**config.mk**
```make
export PLATFORM = asap7
export DESIGN_NAME = iic_slave_flat
export DESIGN_NICKNAME = d
export VERILOG_FILES = /design/src/rtl/iic_pkg.sv /design/src/rtl/iic_slave_if.sv /design/src/rtl/iic_in_filt.sv /design/src/rtl/iic_slave.sv /design/src/flat_wrapper.sv
export SDC_FILE = /design/constraint.sdc
export NUM_CORES = 1
export LEC_CHECK = 0
export BUFFER_PORTS_ARGS = -buffer_cell BUFx3_ASAP7_75t_R
export CAP_MARGIN = 20
export CELL_PAD_IN_SITES_DETAIL_PLACEMENT = 0
export CELL_PAD_IN_SITES_GLOBAL_PLACEMENT = 1
export CORE_MARGIN = 1.5
export CORE_UTILIZATION = 48
export CORNER = WC
export CTS_CLUSTER_SIZE = 16
export DETAILED_ROUTE_END_ITERATION = 10
export PLACE_DENSITY_LB_ADDON = 0.1
export SKIP_LAST_GASP = 1
export SLEW_MARGIN = 25
export SYNTH_ARGS = -nofsm -noshare
export SYNTH_HDL_FRONTEND = slang
export SYNTH_HIERARCHICAL = 1
export SYNTH_MINIMUM_KEEP_SIZE = 0
export SYNTH_SLANG_ARGS = --single-unit
```
**constraint.sdc**
```tcl
# times in ps, capacitances in fF
create_clock -name clk_sys -period 640 [get_ports clk_sys]
set_input_delay 160 -clock clk_sys [delete_from_list [all_inputs] [get_ports clk_sys]]
set_output_delay 160 -clock clk_sys [all_outputs]
set_load 1 [all_outputs]
```
**src/rtl/iic_pkg.sv**
```systemverilog
// Shared definitions for the I2C/SCCB target: FSM state encoding, ACK/NACK
// bus levels and the default 7-bit device address.
package iic_pkg;

  typedef enum logic [3:0] {
    S_IDLE    = 4'd0,
    S_DEVADDR = 4'd1,
    S_ACK_DEV = 4'd2,
    S_SUBADDR = 4'd3,
    S_ACK_SUB = 4'd4,
    S_WDATA   = 4'd5,
    S_ACK_WR  = 4'd6,
    S_RDATA   = 4'd7,
    S_RACK    = 4'd8,
    S_IGNORE  = 4'd9
  } iic_state_e;

  // SDA level during the 9th clock
  localparam logic ACK  = 1'b0;
  localparam logic NACK = 1'b1;

  localparam logic [6:0] DEF_DEV_ADDR = 7'h21;

endpackage

```
**src/rtl/iic_slave_if.sv**
```systemverilog
// Bus bundle of the I2C target: raw pad levels, open-drain SDA enable,
// register-port handshake and busy flag.
//   slave  : view of the target (iic_slave)
//   master : view of whatever drives the pads and serves the register port
interface iic_slave_if;

  logic       scl_in;     // raw SCL pad level
  logic       sda_in;     // raw SDA pad level
  logic       sda_oe;     // 1 = pull SDA low
  logic [7:0] reg_addr;   // register pointer of current access
  logic [7:0] reg_wdata;  // write data, valid with reg_we
  logic       reg_we;     // one-cycle write strobe
  logic       reg_re;     // one-cycle read strobe
  logic [7:0] reg_rdata;  // read data, one cycle after reg_re
  logic       busy;       // addressed transfer in progress

  modport slave (
    input  scl_in, sda_in, reg_rdata,
    output sda_oe, reg_addr, reg_wdata, reg_we, reg_re, busy
  );

  modport master (
    output scl_in, sda_in, reg_rdata,
    input  sda_oe, reg_addr, reg_wdata, reg_we, reg_re, busy
  );

endinterface

```
**src/rtl/iic_in_filt.sv**
```systemverilog
// Input conditioning for one I2C line: 2-flop synchronizer, glitch filter
// that needs FILT consecutive differing samples before the level flips,
// and single-cycle rise/fall pulses from the filtered level.
//   clk_sys, rst : system clock, synchronous active-high reset
//   pin_i        : raw asynchronous pad level
//   level_o      : filtered level
//   rise_o/fall_o: one-cycle pulses on filtered-level change
module iic_in_filt #(
  parameter int unsigned FILT = 3
) (
  input  logic clk_sys,
  input  logic rst,
  input  logic pin_i,
  output logic level_o,
  output logic rise_o,
  output logic fall_o
);

  localparam logic [3:0] CntMax = 4'(FILT - 1);

  logic [1:0] sync_q, sync_d;
  logic       lvl_q, lvl_d;
  logic       prev_q, prev_d;
  logic [3:0] cnt_q, cnt_d;

  always_comb begin
    sync_d = {sync_q[0], pin_i};
    prev_d = lvl_q;
    lvl_d  = lvl_q;
    cnt_d  = '0;
    // Any sample equal to the current level restarts the count
    if (sync_q[1] != lvl_q) begin
      if (cnt_q == CntMax) begin
        lvl_d = sync_q[1];
      end else begin
        cnt_d = cnt_q + 4'd1;
      end
    end
  end

  always_ff @(posedge clk_sys) begin
    if (rst) begin
      sync_q <= 2'b11;
      lvl_q  <= 1'b1;
      prev_q <= 1'b1;
      cnt_q  <= '0;
    end else begin
      sync_q <= sync_d;
      lvl_q  <= lvl_d;
      prev_q <= prev_d;
      cnt_q  <= cnt_d;
    end
  end

  assign level_o = lvl_q;
  assign rise_o  = lvl_q & ~prev_q;
  assign fall_o  = ~lvl_q & prev_q;

endmodule

```
**src/rtl/iic_slave.sv**
```systemverilog
// I2C/SCCB target. Filters SCL/SDA, detects START/STOP, matches DEV_ADDR,
// ACKs, and maps transfers onto an 8-bit register port with a retained,
// auto-incrementing pointer (sub-address write, burst write, current-address
// burst read).
//   clk_sys, rst : system clock, synchronous active-high reset
//   bus          : iic_slave_if.slave (pads, register port, busy)
module iic_slave
  import iic_pkg::*;
#(
  parameter logic [6:0]  DEV_ADDR = DEF_DEV_ADDR,
  parameter int unsigned FILT     = 3
) (
  input  logic           clk_sys,
  input  logic           rst,
  iic_slave_if.slave     bus
);

  logic scl_lvl, scl_rise, scl_fall;
  logic sda_lvl, sda_rise, sda_fall;

  iic_in_filt #(.FILT(FILT)) u_scl_filt (
    .clk_sys (clk_sys),
    .rst     (rst),
    .pin_i   (bus.scl_in),
    .level_o (scl_lvl),
    .rise_o  (scl_rise),
    .fall_o  (scl_fall)
  );

  iic_in_filt #(.FILT(FILT)) u_sda_filt (
    .clk_sys (clk_sys),
    .rst     (rst),
    .pin_i   (bus.sda_in),
    .level_o (sda_lvl),
    .rise_o  (sda_rise),
    .fall_o  (sda_fall)
  );

  // SDA edges with SCL high are bus conditions, never data
  logic start_ev, stop_ev;
  assign start_ev = sda_fall & scl_lvl;
  assign stop_ev  = sda_rise & scl_lvl;

  iic_state_e state_q, state_d;
  logic [3:0] bit_cnt_q, bit_cnt_d;
  logic [6:0] rx_q, rx_d;
  logic [7:0] tx_q, tx_d;
  logic [7:0] ptr_q, ptr_d;
  logic [7:0] wdata_q, wdata_d;
  logic       rw_q, rw_d;
  logic       mack_q, mack_d;
  logic       oe_q, oe_d;
  logic       busy_q, busy_d;
  logic       we_q, we_d;
  logic       re_q, re_d;
  logic       rd_cap_q, rd_cap_d;

  logic [7:0] rx_in;
  assign rx_in = {rx_q, sda_lvl};

  always_comb begin
    state_d   = state_q;
    bit_cnt_d = bit_cnt_q;
    rx_d      = rx_q;
    tx_d      = tx_q;
    ptr_d     = ptr_q;
    wdata_d   = wdata_q;
    rw_d      = rw_q;
    mack_d    = mack_q;
    oe_d      = oe_q;
    busy_d    = busy_q;
    we_d      = 1'b0;
    re_d      = 1'b0;
    rd_cap_d  = re_q;

    // Pointer advances the cycle after the write strobe
    if (we_q) ptr_d = ptr_q + 8'd1;
    // User returns read data one cycle after reg_re
    if (rd_cap_q) tx_d = bus.reg_rdata;

    if (stop_ev) begin
      state_d   = S_IDLE;
      bit_cnt_d = '0;
      oe_d      = 1'b0;
      busy_d    = 1'b0;
    end else if (start_ev) begin
      state_d   = S_DEVADDR;
      bit_cnt_d = '0;
      oe_d      = 1'b0;
    end else begin
      unique case (state_q)
        S_IDLE, S_IGNORE: ;

        S_DEVADDR: begin
          if (scl_rise) begin
            rx_d      = rx_in[6:0];
            bit_cnt_d = bit_cnt_q + 4'd1;
            if (bit_cnt_q == 4'd7) begin
              bit_cnt_d = '0;
              if (rx_in[7:1] == DEV_ADDR) begin
                busy_d  = 1'b1;
                rw_d    = rx_in[0];
                re_d    = rx_in[0];
                state_d = S_ACK_DEV;
              end else begin
                state_d = S_IGNORE;
              end
            end
          end
        end

        // bit_cnt 0: waiting for the fall after bit 8; 1: driving the 9th clock
        S_ACK_DEV, S_ACK_SUB, S_ACK_WR: begin
          if (scl_fall) begin
            if (bit_cnt_q == 4'd0) begin
              oe_d      = 1'b1;
              bit_cnt_d = 4'd1;
            end else begin
              oe_d      = 1'b0;
              bit_cnt_d = '0;
              if (state_q == S_ACK_DEV && rw_q) begin
                state_d = S_RDATA;
                oe_d    = ~tx_q[7];
              end else if (state_q == S_ACK_DEV) begin
                state_d = S_SUBADDR;
              end else begin
                state_d = S_WDATA;
              end
            end
          end
        end

        S_SUBADDR: begin
          if (scl_rise) begin
            rx_d      = rx_in[6:0];
            bit_cnt_d = bit_cnt_q + 4'd1;
            if (bit_cnt_q == 4'd7) begin
              bit_cnt_d = '0;
              ptr_d     = rx_in;
              state_d   = S_ACK_SUB;
            end
          end
        end

        S_WDATA: begin
          if (scl_rise) begin
            rx_d      = rx_in[6:0];
            bit_cnt_d = bit_cnt_q + 4'd1;
            if (bit_cnt_q == 4'd7) begin
              bit_cnt_d = '0;
              we_d      = 1'b1;
              wdata_d   = rx_in;
              state_d   = S_ACK_WR;
            end
          end
        end

        // MSB was put out on entry; each later fall shifts the next bit out
        S_RDATA: begin
          if (scl_rise) begin
            bit_cnt_d = bit_cnt_q + 4'd1;
          end else if (scl_fall) begin
            if (bit_cnt_q == 4'd8) begin
              oe_d      = 1'b0;
              bit_cnt_d = '0;
              state_d   = S_RACK;
            end else begin
              tx_d = {tx_q[6:0], 1'b0};
              oe_d = ~tx_q[6];
            end
          end
        end

        S_RACK: begin
          if (scl_rise) begin
            mack_d = (sda_lvl == ACK);
            ptr_d  = ptr_q + 8'd1;
            re_d   = (sda_lvl == ACK);
          end else if (scl_fall) begin
            if (mack_q) begin
              state_d = S_RDATA;
              oe_d    = ~tx_q[7];
            end else begin
              state_d = S_IGNORE;
            end
          end
        end

        default: state_d = S_IDLE;
      endcase
    end
  end

  always_ff @(posedge clk_sys) begin
    if (rst) begin
      state_q   <= S_IDLE;
      bit_cnt_q <= '0;
      rx_q      <= '0;
      tx_q      <= '0;
      ptr_q     <= '0;
      wdata_q   <= '0;
      rw_q      <= 1'b0;
      mack_q    <= 1'b0;
      oe_q      <= 1'b0;
      busy_q    <= 1'b0;
      we_q      <= 1'b0;
      re_q      <= 1'b0;
      rd_cap_q  <= 1'b0;
    end else begin
      state_q   <= state_d;
      bit_cnt_q <= bit_cnt_d;
      rx_q      <= rx_d;
      tx_q      <= tx_d;
      ptr_q     <= ptr_d;
      wdata_q   <= wdata_d;
      rw_q      <= rw_d;
      mack_q    <= mack_d;
      oe_q      <= oe_d;
      busy_q    <= busy_d;
      we_q      <= we_d;
      re_q      <= re_d;
      rd_cap_q  <= rd_cap_d;
    end
  end

  assign bus.sda_oe    = oe_q;
  assign bus.reg_addr  = ptr_q;
  assign bus.reg_wdata = wdata_q;
  assign bus.reg_we    = we_q;
  assign bus.reg_re    = re_q;
  assign bus.busy      = busy_q;

endmodule

```
**src/flat_wrapper.sv**
```systemverilog
// flat-port wrapper written by rule: the top's interface ports become plain ports
module iic_slave_flat import iic_pkg::*;
#(
  parameter logic [6:0]  DEV_ADDR = DEF_DEV_ADDR,
  parameter int unsigned FILT     = 3
)
  (clk_sys, rst, bus_scl_in, bus_sda_in, bus_reg_rdata, bus_sda_oe, bus_reg_addr, bus_reg_wdata, bus_reg_we, bus_reg_re, bus_busy);
  iic_slave_if bus_i ();
  input  logic clk_sys;
  input  logic rst;
  input wire logic [$bits(bus_i.scl_in)-1:0] bus_scl_in;
  input wire logic [$bits(bus_i.sda_in)-1:0] bus_sda_in;
  input wire logic [$bits(bus_i.reg_rdata)-1:0] bus_reg_rdata;
  output wire logic [$bits(bus_i.sda_oe)-1:0] bus_sda_oe;
  output wire logic [$bits(bus_i.reg_addr)-1:0] bus_reg_addr;
  output wire logic [$bits(bus_i.reg_wdata)-1:0] bus_reg_wdata;
  output wire logic [$bits(bus_i.reg_we)-1:0] bus_reg_we;
  output wire logic [$bits(bus_i.reg_re)-1:0] bus_reg_re;
  output wire logic [$bits(bus_i.busy)-1:0] bus_busy;
  assign bus_i.scl_in = bus_scl_in;
  assign bus_i.sda_in = bus_sda_in;
  assign bus_i.reg_rdata = bus_reg_rdata;
  assign bus_sda_oe = bus_i.sda_oe;
  assign bus_reg_addr = bus_i.reg_addr;
  assign bus_reg_wdata = bus_i.reg_wdata;
  assign bus_reg_we = bus_i.reg_we;
  assign bus_reg_re = bus_i.reg_re;
  assign bus_busy = bus_i.busy;
  iic_slave #(.DEV_ADDR(DEV_ADDR), .FILT(FILT)) u_core (.clk_sys(clk_sys), .rst(rst), .bus(bus_i));
endmodule
```
* Word level (Yosys, flattened, before mapping)
Index checks and enable logic that the tools add are counted.
** Word-level totals
- Logic and storage cells :: 173
- Input bits :: 12
- Output and inout bits :: 20
- Bits in registers :: 62
** Operators by class
- Bitwise operators :: 19
- Mux-type cells :: 57
- Reductions and logical operators :: 24
- Eq/ne operators :: 47
- Add/subtract/negate cells :: 4
** Operator list (number)
- 2-to-1 mux 8 bit :: 13
- 2-to-1 mux 4 bit :: 22
- inequality test 3 x 1 -> 1 bit, second input constant :: 12
- case mux 4 bit (7 select lines) :: 1
- AND reduction 14 bit :: 2
- inequality test 2 x 1 -> 1 bit, second input constant :: 13
- equality test 4 x 3 -> 1 bit, second input constant :: 5
- equality test 4 x 2 -> 1 bit, second input constant :: 4
- 2-to-1 mux 1 bit :: 16
- case mux 8 bit (2 select lines) :: 1
- AND reduction 5 bit :: 3
- OR reduction 3 bit :: 5
- inverter 1 bit :: 13
- adder 4 x 1 -> 4 bit, second input constant :: 3
- equality test 4 bit, second input constant :: 3
- case mux 4 bit (3 select lines) :: 1
- adder 8 x 1 -> 8 bit, second input constant :: 1
- logical NOT 4 bit :: 2
- AND reduction 4 bit :: 2
- equality test 7 x 6 -> 1 bit, second input constant :: 1
- AND reduction 7 bit :: 1
- AND 1 bit :: 6
- inequality test 2 bit, second input constant :: 3
- inequality test 3 bit, second input constant :: 2
- other kinds (12) :: 16

* Logic depth before layout (Yosys ltp)
Gate-level depths: netlist of the first run.
- Depth after elaboration :: 7
- Mapped depth :: 10
- Depth with buffers taken out :: 8

* By module
Netlist of the first run, hierarchy kept.
** Modules (own cells, without submodules)
- iic_slave :: area an instance 41.801 um^2, cells each 353, sequential area each 13.414 um^2, instances 1
- iic_in_filt :: area an instance 4.797 um^2, cells each 33, sequential area each 2.333 um^2, instances 2

* Least setup slack after synthesis of the first run
No wires, ideal clock.
- Kind :: register to register
- From :: register u_core.u_scl_filt.lvl_q, in the netlist u_core/u_scl_filt/level_o
- To :: register u_core.state_q[0]
- Arrival :: 546.3 ps
- Path slack :: 85.7 ps
- Stages on the path, launching flop included :: 10
- Library setup time :: 7.9 ps
- Required time :: 632.1 ps
- Cells stage by stage :: DFFHQNx1 INVx1 AND2x2 BUFx2 OA211x2 OA21x2 OR5x1 OR5x1 OA211x2 BUFx6f
** RTL lines
- start, declared :: line iic_in_filt.sv:22 : logic lvl_q, lvl_d;
- start signal, assigned :: line iic_in_filt.sv:49 : lvl_q <= lvl_d;
- AND 1 bit (*) :: line iic_in_filt.sv:56 : assign rise_o = lvl_q & ~prev_q;
- named net u_core.scl_rise :: line iic_slave.sv:18 : logic scl_lvl, scl_rise, scl_fall;
- inequality test 3 bit (no source line) / inequality test 3 x 1 -> 1 bit (equally long branches)
- AND reduction 14 bit (no source line) (*)
- end signal, assigned :: line iic_slave.sv:210 : state_q <= state_d;
- end, declared :: line iic_slave.sv:44 : iic_state_e state_q, state_d;
Mark *: on every way through the listed nets, which the timed path passes. The rest lies on a longest branch.
A chain may end at the register's enable or synchronous reset.

* Final worst setup path of the first run
Ends and elaborated chain as after synthesis.

==> reports/results.txt, run 1 <==
crit path DAT: 665 ps
number of inserted diodes: 0
Synth top area share: 35.2%
Setup Total Neg Slack: 0 ps
cell taking the most area after synthesis: DFFHQNx1
fillers: 550
nets@finish: 431
final setup fails: 0
Multi-input gate area: 27.2 um^2
Die H: 13.3 um
Final Hold Vio Count: 0
Initial DRT Pass Iterations: 4
CTS sink count: 62
Final Max Tran Viols: 0
Reg-to-Reg Start: u_core/u_scl_filt/level_o
Clk Latency, worst-skew pair: 97 ps
slowest stage delay, CP: 111 ps
crit path kind: reg -> reg
most frequent cells in the layout: DFFHQNx1, INVx1, NAND2x1
#FFs+latches synth: 62
RSZ-0062 raised after global routing: false
Via density: 6.92
Leakage: 0.770 uW
Post-CTS Setup Inserts: 0
Worst EP required: 732 ps
register area: 18.1 um^2
Max rail drop VDD: 1.44 mV
Synth Area per Inst: 0.123 um^2
Initial Util: 49.9%
sequential area share after synthesis: 35.2%
Primary FF master, synth: DFFHQNx1
min Tclk post-route: 573 ps
ys async rst share: 0%
Post-Place Cells: 482
Max-Cap Viols: 0
GPL Wtd Cong: 0.556
total I/O pin count: 32
CTS Hold Bufs: 0
DR DRC count: 0
Synth Cell Area: 51.4 um^2
final WL: 919 um
hold_sp: u_core/u_scl_filt/sync_q[0]
Worst-Margin Slew: 199 ps
Post-DP HPWL: 679 um
die width: 13.3 um
Core Rows: 37
post-cts repair resize count: 0
TritonCTS Buffers: 9
Worst Setup End Kind: register
Final period util: 89.5%
post-synth cell types: 33
Syn Inst Count: 419
WL/cell: 1.85 um
clk_skew: 9.40 ps
CP startpoint: u_core/u_scl_filt/level_o
highest clock rate: 1750 MHz
CTS Buffer Depth: 2
IO Port Bufs: 31
core footprint: 103 um^2
yosys warns: 35
final std cells w/o fill: 498
synth-to-layout area growth: 6.35%
outcome: completed
most common cell after layout, fill and taps aside: DFFHQNx1
Crit-path slowest cell: DFFHQNx1
DR iter-0 viols: 97
grt ovf: 0
Die ar.: 178 um^2
CTS tree: built
Root Driver: BUFx2
crit path max fanout: 11
total number of vias: 3446
slew margin rel.: 37.8%
Min-Delay Path Class: reg -> reg
clock-pin transition on the worst setup and hold timing paths: 52 ps
H-tree Lvls: 3
first-pass GRT wire length: 1490 um
CP cell instances: INVx1, AND2x2, NAND2x1, OR2x2, OA21x2, OR5x1, OR5x1, OA211x2
Power Dens Cells: 3820 mW/mm^2
largest net degree at the start of global routing: 25
Critical Path Source Type: register
Most common cell on crit path: OR5x1
Synth area leaders: DFFHQNx1, NAND2x1, OA211x2, BUFx2, INVx1
synthesized net count: 431
fraction of layout cells with a size suffix above 1: 34.4%
Post-DRT Antenna Nets: 0
vias in the first global route: 3144
GRT Util Overall: 6.31%
## worst paths after layout
check,endpoint,slack [ps],depth (start not counted)
worst max-delay path,u_core/state_q[0],67,8
worst min-delay path,u_core/u_scl_filt/sync_q[1],64,1
worst max register to register,u_core/state_q[0],67,8
worst min register to register,u_core/u_scl_filt/sync_q[1],64,1
## stage by stage
step                area [um^2]  worst slack [ps]  hold WS, ps  util, %  total power [uW]
floorplan                  51.4              85.7         67.4        -               146
global placement           52.8              85.5         67.9     51.2               146
detailed placement         53.0              73.7         68.9     51.4               146
CTS                        54.7              64.8         63.0     53.0               209
global route               54.7              45.8         65.6     53.0               215
finish                     54.7              67.1         63.7     53.0               209
## per-layer routing
metal	GRT usage [%]	part of all wire, %	vias to the layer above	wire length [um]
M5	2.12	2.7	0	25
M7	0	0	-	0
M2	14.4	43	1855	397
M1	-	-	1417	-
M3	12.7	48	150	440
M6	0	0	0	0
M4	1.42	6.0	24	55
## cell usage after synthesis (2+ instances only)
| cell type | number |
|---|---|
| DFFHQNx1 | 62 |
| INVx1 | 52 |
| NAND2x1 | 49 |
| BUFx2 | 41 |
| OA211x2 | 34 |
| OR3x1 | 18 |
| AO21x1 | 15 |
| OAI21x1 | 15 |
| AND2x2 | 14 |
| AND3x1 | 14 |
| OR2x2 | 13 |
| NOR2x1 | 11 |
| OA21x2 | 11 |
| AND4x1 | 8 |
| XNOR2x2 | 7 |
| AO22x1 | 6 |
| AO32x1 | 6 |
| OR5x1 | 6 |
| AO222x2 | 4 |
| AOI21x1 | 4 |
| AND5x1 | 3 |
| BUFx3 | 3 |
| BUFx6f | 3 |
| OA31x2 | 3 |
| XOR2x2 | 3 |
| AND2x4 | 2 |
| AND3x2 | 2 |
| AO221x1 | 2 |
| AOI221x1 | 2 |
| OR4x1 | 2 |
| XOR2x1 | 2 |
## sequential cells by signal (all words and copies together), names as in the netlist, 2 cells and up
signal	cells
u_core/u_scl_filt/sync_q	2
u_core/bit_cnt_q	4
u_core/bus.reg_wdata	8
u_core/u_scl_filt/cnt_q	4
u_core/rx_q	7
u_core/bus.reg_addr	8
u_core/tx_q	8
u_core/u_sda_filt/sync_q	2
u_core/state_q	4
u_core/u_sda_filt/cnt_q	4
## cells by family after synthesis
kind of cell / count (synthesis) / share of synthesized area [%]
AO/OA/AOI/OAI: 103 / 23.9
XOR/XNOR: 12 / 3.80
buffers and inverters: 100 / 11.8
flip-flops: 62 / 35.2
AND/OR/NAND/NOR: 142 / 25.2
## layout make-up
| type | count | area share [%] |
|---|---|---|
| multi-input cells | 257 | 49.8 |
| flip-flops and latches | 62 | 33.1 |
| repair buffers | 37 | 5.92 |
| inverters | 52 | 4.16 |
| well taps | 74 | 3.95 |
| clock buffers | 11 | 2.21 |
| clock inverters | 5 | 0.854 |
## worst max-delay path: cells and delay by family, from the launching register on
kind	cells	cell delay [ps]
flip-flops	1	111
AND/OR/NAND/NOR	5	310
buffers and inverters	1	55
AO/OA/AOI/OAI	2	93
## power by group
group          internal, uW  switching [uW]  total, uW
Clock                  29.2            36.5       65.8
Combinational          22.3            22.7       45.6
Sequential             93.4            3.99       97.6
Total                   145            63.2        209
Power figures use the tool's default switching activity.
==> run 2, diff against run 1 <==
- ABC_CLOCK_PERIOD_IN_PS: default -> 640
- PLACE_DENSITY_LB_ADDON: 0.1 -> 0.05
==> run 2 against run 1 <==
- core utilization grew 0.17 points
- final cell count shrank 0.20%
- first-iteration DRC count shrank 11%
- critical path type unchanged
- critical endpoint unchanged
- largest cell class unchanged
==> reports/results.txt, run 2 (synthesis results as in run 1) <==
Final period util: 89.6% (about the same)
IO Port Bufs: 31 (unchanged)
number of inserted diodes: 0 (unchanged)
Initial DRT Pass Iterations: 3 (-1)
Post-DRT Antenna Nets: 0 (unchanged)
final worst slack: 66.7 ps (-0.430 ps)
crit path max fanout: 11 (unchanged)
Min-Delay Path Class: reg -> reg
Max-Cap Viols: 0 (unchanged)
total I/O pin count: 32 (unchanged)
core footprint: 103 um^2 (unchanged)
Core Rows: 37 (unchanged)
die width: 13.3 um (unchanged)
Post-Route Utilization: 53.2% (+0.17 points)
CTS tree: built
total number of vias: 3429 (-0.49%)
outcome: completed
nets@finish: 430 (-0.23%)
crit path DAT: 667 ps (+2 ps)
Worst EP required: 734 ps (about the same)
Final Max Tran Viols: 0 (unchanged)
Die H: 13.3 um (unchanged)
GPL Wtd Cong: 0.550 (-0.99%)
Root Driver: BUFx2
Die ar.: 178 um^2 (unchanged)
most frequent cells in the layout: DFFHQNx1, INVx1, NAND2x1
final std cells w/o fill: 497 (-0.20%)
CTS Hold Bufs: 0 (unchanged)
internal power: 153 uW (+5.2%)
Clock Power Share: 34.1% (+2.6 points)
vias in the first global route: 3071 (-2.3%)
worst hold slack: 59.1 ps (-4.57 ps)
final WL: 918 um (-0.11%)
Initial Util: 49.9% (unchanged)
min Tclk post-route: 573 ps (+0.430 ps)
largest net degree at the start of global routing: 25 (unchanged)
Post-Place Cells: 481 (-0.21%)
Reg power frac: 45.3% (-1.4 points)
Worst Setup End Kind: register
clk_skew: 10.3 ps (+0.921 ps)
highest clock rate: 1740 MHz (about the same)
WL/cell: 1.85 um (about the same)
GRT Util Overall: 6.46% (+0.14 points)
hold_sp: u_core/u_sda_filt/sync_q[0]
Worst-Margin Slew: 193 ps (-6.00 ps)
final setup fails: 0 (unchanged)
CP startpoint: u_core/u_scl_filt/level_o
grt ovf: 0 (unchanged)
Clk Latency, worst-skew pair: 98 ps (+2 ps)
post-cts repair resize count: 0 (unchanged)
CTS Buffer Depth: 2 (unchanged)
Leakage: 0.776 uW (+0.81%)
Setup Total Neg Slack: 0 ps (unchanged)
switching pwr: 63.7 uW (+0.76%)
Comb pwr share: 20.7% (-1.1 points)
fillers: 567 (+3.1%)
crit path kind: reg -> reg
first-pass GRT wire length: 1510 um (+0.94%)
Power Dens Cells: 3960 mW/mm^2 (+3.5%)
Net Sw Frac: 29.3% (-0.90 points)
CTS sink count: 62 (unchanged)
H-tree Lvls: 3 (unchanged)
fraction of layout cells with a size suffix above 1: 34.3% (-0.16 points)
slew margin rel.: 39.7% (+1.9 points)
register area: 18.1 um^2 (unchanged)
TritonCTS Buffers: 9 (unchanged)
DP Worst Slack: 76.4 ps (+2.74 ps)
Multi-input gate area: 27.2 um^2 (unchanged)
most common cell after layout, fill and taps aside: DFFHQNx1
Final Hold Vio Count: 0 (unchanged)
Post-CTS Setup Inserts: 0 (unchanged)
Via density: 6.90 (-0.29%)
clock-pin transition on the worst setup and hold timing paths: 61 ps (+9 ps)
Post-DP HPWL: 669 um (-1.4%)
Max rail drop VDD: 1.53 mV (+6.5%)
RSZ-0062 raised after global routing: false
DR DRC count: 0 (unchanged)
Critical Path Source Type: register
DR iter-0 viols: 86 (-11%)
synth-to-layout area growth: 6.69%
Reg-to-Reg Start: u_core/u_scl_filt/level_o
## run 2: changes by cell type in the layout (fill, tap and decap cells not counted), sizes merged
cell  before  now
INV       57   56
## run 2: worst paths after layout
path	slack, ps	cells after the start	endpoint
worst min-delay path	59	1	u_core/u_sda_filt/sync_q[1]
worst min register to register	59	1	u_core/u_sda_filt/sync_q[1]
worst max register to register	67	8	u_core/state_q[0]
worst max-delay path	67	8	u_core/state_q[0]
## run 2: power groups by stage
| stage | logic [uW] | clock network [uW] | registers, uW |
|---|---|---|---|
| floorplan | 46.9 | 0 | 99.2 |
| global placement | 44.7 | 0 | 102 |
| detailed placement | 44.2 | 0 | 102 |
| CTS | 44.4 | 74.8 | 98.1 |
| global route | 46.6 | 77.7 | 98.5 |
| finish | 44.9 | 73.9 | 98.2 |
## run 2: worst max-delay path: stages, from the launching register on
cell and delay, ps:
DFFHQNx1 110, INVx1 55, AND2x2 70, NAND2x1 31
OR2x2 47, OA21x2 38, OR5x1 88, OR5x1 75
OA211x2 55
## run 2: cell type report
class,instances,area share [%]
flip-flops and latches,62,33.0
multi-input cells,257,49.7
clock inverters,4,0.718
inverters,52,4.15
well taps,74,3.94
repair buffers,36,5.82
clock buffers,12,2.74
## run 2: per-layer routing
layer  global-route usage [%]  wire (um)  vias to the layer above
M1                          -          -                     1414
M2                       15.8        406                     1814
M3                       11.8        423                      175
M4                       1.53         63                       26
M5                       2.39         24                        0
M6                          0          0                        0
M7                          0          0                        -
## run 2: through the flow
step,instance area (um^2),total power [uW]
finish,54.8,217
floorplan,51.4,146
CTS,54.8,217
detailed placement,52.9,146
global placement,52.7,147
global route,54.8,223
==> run 3, diff against run 2 <==
- ABC_CLOCK_PERIOD_IN_PS: 640 -> 575
- CTS_CLUSTER_SIZE: 16 -> default
- RECOVER_POWER: default -> 50
- clock period: 640 -> 575 ps (I/O delays scaled with it)
==> run 3 against run 2 <==
- power rose by 17%
- sequential power up 10%
- maximum frequency up 12%
- critical path type unchanged
- flip-flop and latch count is the same
- die area stayed put
- register-to-register slack worse by 3 ps
- global-route usage decreased by 0.10 points
- non-clock buffer count up 6
- final cell count is 1.2% higher
==> reports/results.txt, run 3 (synthesis results as in run 1) <==
outcome: completed
final worst slack: 63.7 ps (-2.94 ps)
final setup fails: 0 (unchanged)
post-cts repair resize count: 0 (unchanged)
die width: 13.3 um (unchanged)
CTS Hold Bufs: 0 (unchanged)
crit path DAT: 608 ps (-59 ps)
CTS sink count: 62 (unchanged)
RSZ-0062 raised after global routing: false
Worst-Margin Slew: 201 ps (+7.77 ps)
TritonCTS Buffers: 9 (unchanged)
IO Port Bufs: 31 (unchanged)
first-pass GRT wire length: 1500 um (-0.66%)
register area: 18.1 um^2 (unchanged)
Final Max Tran Viols: 0 (unchanged)
worst path bufs/invs: 0 (-1)
Most common cell on crit path: OR5x1
Power Dens Cells: 4580 mW/mm^2 (+16%)
Max rail drop VDD: 2.09 mV (+37%)
Crit-path slowest cell: DFFHQNx1
final WL: 909 um (-0.98%)
R2R setup slack: 64 ps (-3 ps)
DP Worst Slack: 74.0 ps (-2.42 ps)
synth-to-layout area growth: 7.91%
DR DRC count: 0 (unchanged)
DR iter-0 viols: 113 (+31%)
nets@finish: 436 (+1.4%)
CTS tree: built
most common cell after layout, fill and taps aside: DFFHQNx1
slew margin rel.: 37.3% (-2.4 points)
M3 wire length: 419 um (-0.95%)
wl on M2: 400 um (-1.5%)
total number of vias: 3468 (+1.1%)
Core Rows: 37 (unchanged)
clk_skew: 10.7 ps (+0.358 ps)
Initial DRT Pass Iterations: 4 (+1)
GRT Util Overall: 6.36% (-0.10 points)
core footprint: 103 um^2 (unchanged)
most frequent cells in the layout: DFFHQNx1, INVx1, NAND2x1
CP cell instances: NOR2x1, AND3x1, OA31x2, OR5x1, OR5x1, OA211x2
Die ar.: 178 um^2 (unchanged)
Clk Latency, worst-skew pair: 97 ps (about the same)
Final period util: 88.9% (-0.67 points)
Post-DP HPWL: 677 um (+1.2%)
total I/O pin count: 32 (unchanged)
crit path max fanout: 11 (unchanged)
Top Metal Used: M5
M4 routed WL: 60 um (-4.8%)
Multi-input gate area: 27.2 um^2 (-0.21%)
Post-DRT Antenna Nets: 0 (unchanged)
WL/cell: 1.81 um (-2.2%)
grt ovf: 0 (unchanged)
fraction of layout cells with a size suffix above 1: 35.2% (+0.92 points)
Leakage: 0.771 uW (-0.74%)
Critical Path Source Type: register
Final Hold Vio Count: 0 (unchanged)
Worst Setup End Kind: register
Min-Delay Path Class: reg -> reg
H-tree Lvls: 3 (unchanged)
min Tclk post-route: 511 ps (-62.1 ps)
Worst EP required: 671 ps (-62 ps)
Initial Util: 49.9% (unchanged)
CTS Buffer Depth: 2 (unchanged)
Via density: 6.89 (about the same)
vias in the first global route: 3179 (+3.5%)
CP delay by family, top: simple AND/OR/NAND/NOR gates
GPL Wtd Cong: 0.579 (+5.3%)
fillers: 588 (+3.7%)
Root Driver: BUFx2
number of inserted diodes: 0 (unchanged)
Die H: 13.3 um (unchanged)
slowest stage delay, CP: 138 ps (+27 ps)
Setup Total Neg Slack: 0 ps (unchanged)
Max-Cap Viols: 0 (unchanged)
Post-CTS Setup Inserts: 0 (unchanged)
largest net degree at the start of global routing: 25 (unchanged)
clock-pin transition on the worst setup and hold timing paths: 53 ps (-7 ps)
crit path kind: reg -> reg
highest clock rate: 1960 MHz (+12%)
==> run 3: through the flow <==
step	total power [uW]	cells	hold WS (ps)	area, um^2	util (%)
2_1_floorplan	163	419	67.4	51.4	-
3_3_place_gp	164	485	67.9	53.1	51.5
3_5_place_dp	164	487	68.5	53.4	51.8
4_1_cts	254	503	67.9	55.8	54.2
5_1_grt	261	503	63.7	55.5	53.8
6_report	254	503	67.3	55.5	53.8
==> run 3: worst paths after layout <==
path | from | end | depth (start not counted)
worst max-delay path | u_core/state_q[1] | u_core/state_q[0] | 6
worst min-delay path | u_core/u_sda_filt/sync_q[0] | u_core/u_sda_filt/sync_q[1] | 1
worst max register to register | u_core/state_q[1] | u_core/state_q[0] | 6
worst min register to register | u_core/u_sda_filt/sync_q[0] | u_core/u_sda_filt/sync_q[1] | 1
==> run 3: area by class of cell <==
class,count,area share (%)
repair buffers,42,6.02
multi-input cells,257,49.0
flip-flops and latches,62,32.6
clock inverters,3,0.894
clock buffers,13,3.50
inverters,52,4.10
well taps,74,3.89
==> run 3: power by group <==
group	leakage, uW	switching, uW	internal [uW]
registers	0.163	3.35	104
logic	0.566	26.9	25.2
clock network	0.0415	40.1	53.5
total	0.771	70.3	183
==> run 3: per-layer routing <==
| layer | up-vias | GRT usage, % |
|---|---|---|
| M1 | 1427 | - |
| M2 | 1852 | 14.9 |
| M3 | 159 | 12.1 |
| M4 | 30 | 1.77 |
| M5 | 0 | 2.26 |
| M6 | 0 | 0 |
| M7 | - | 0 |
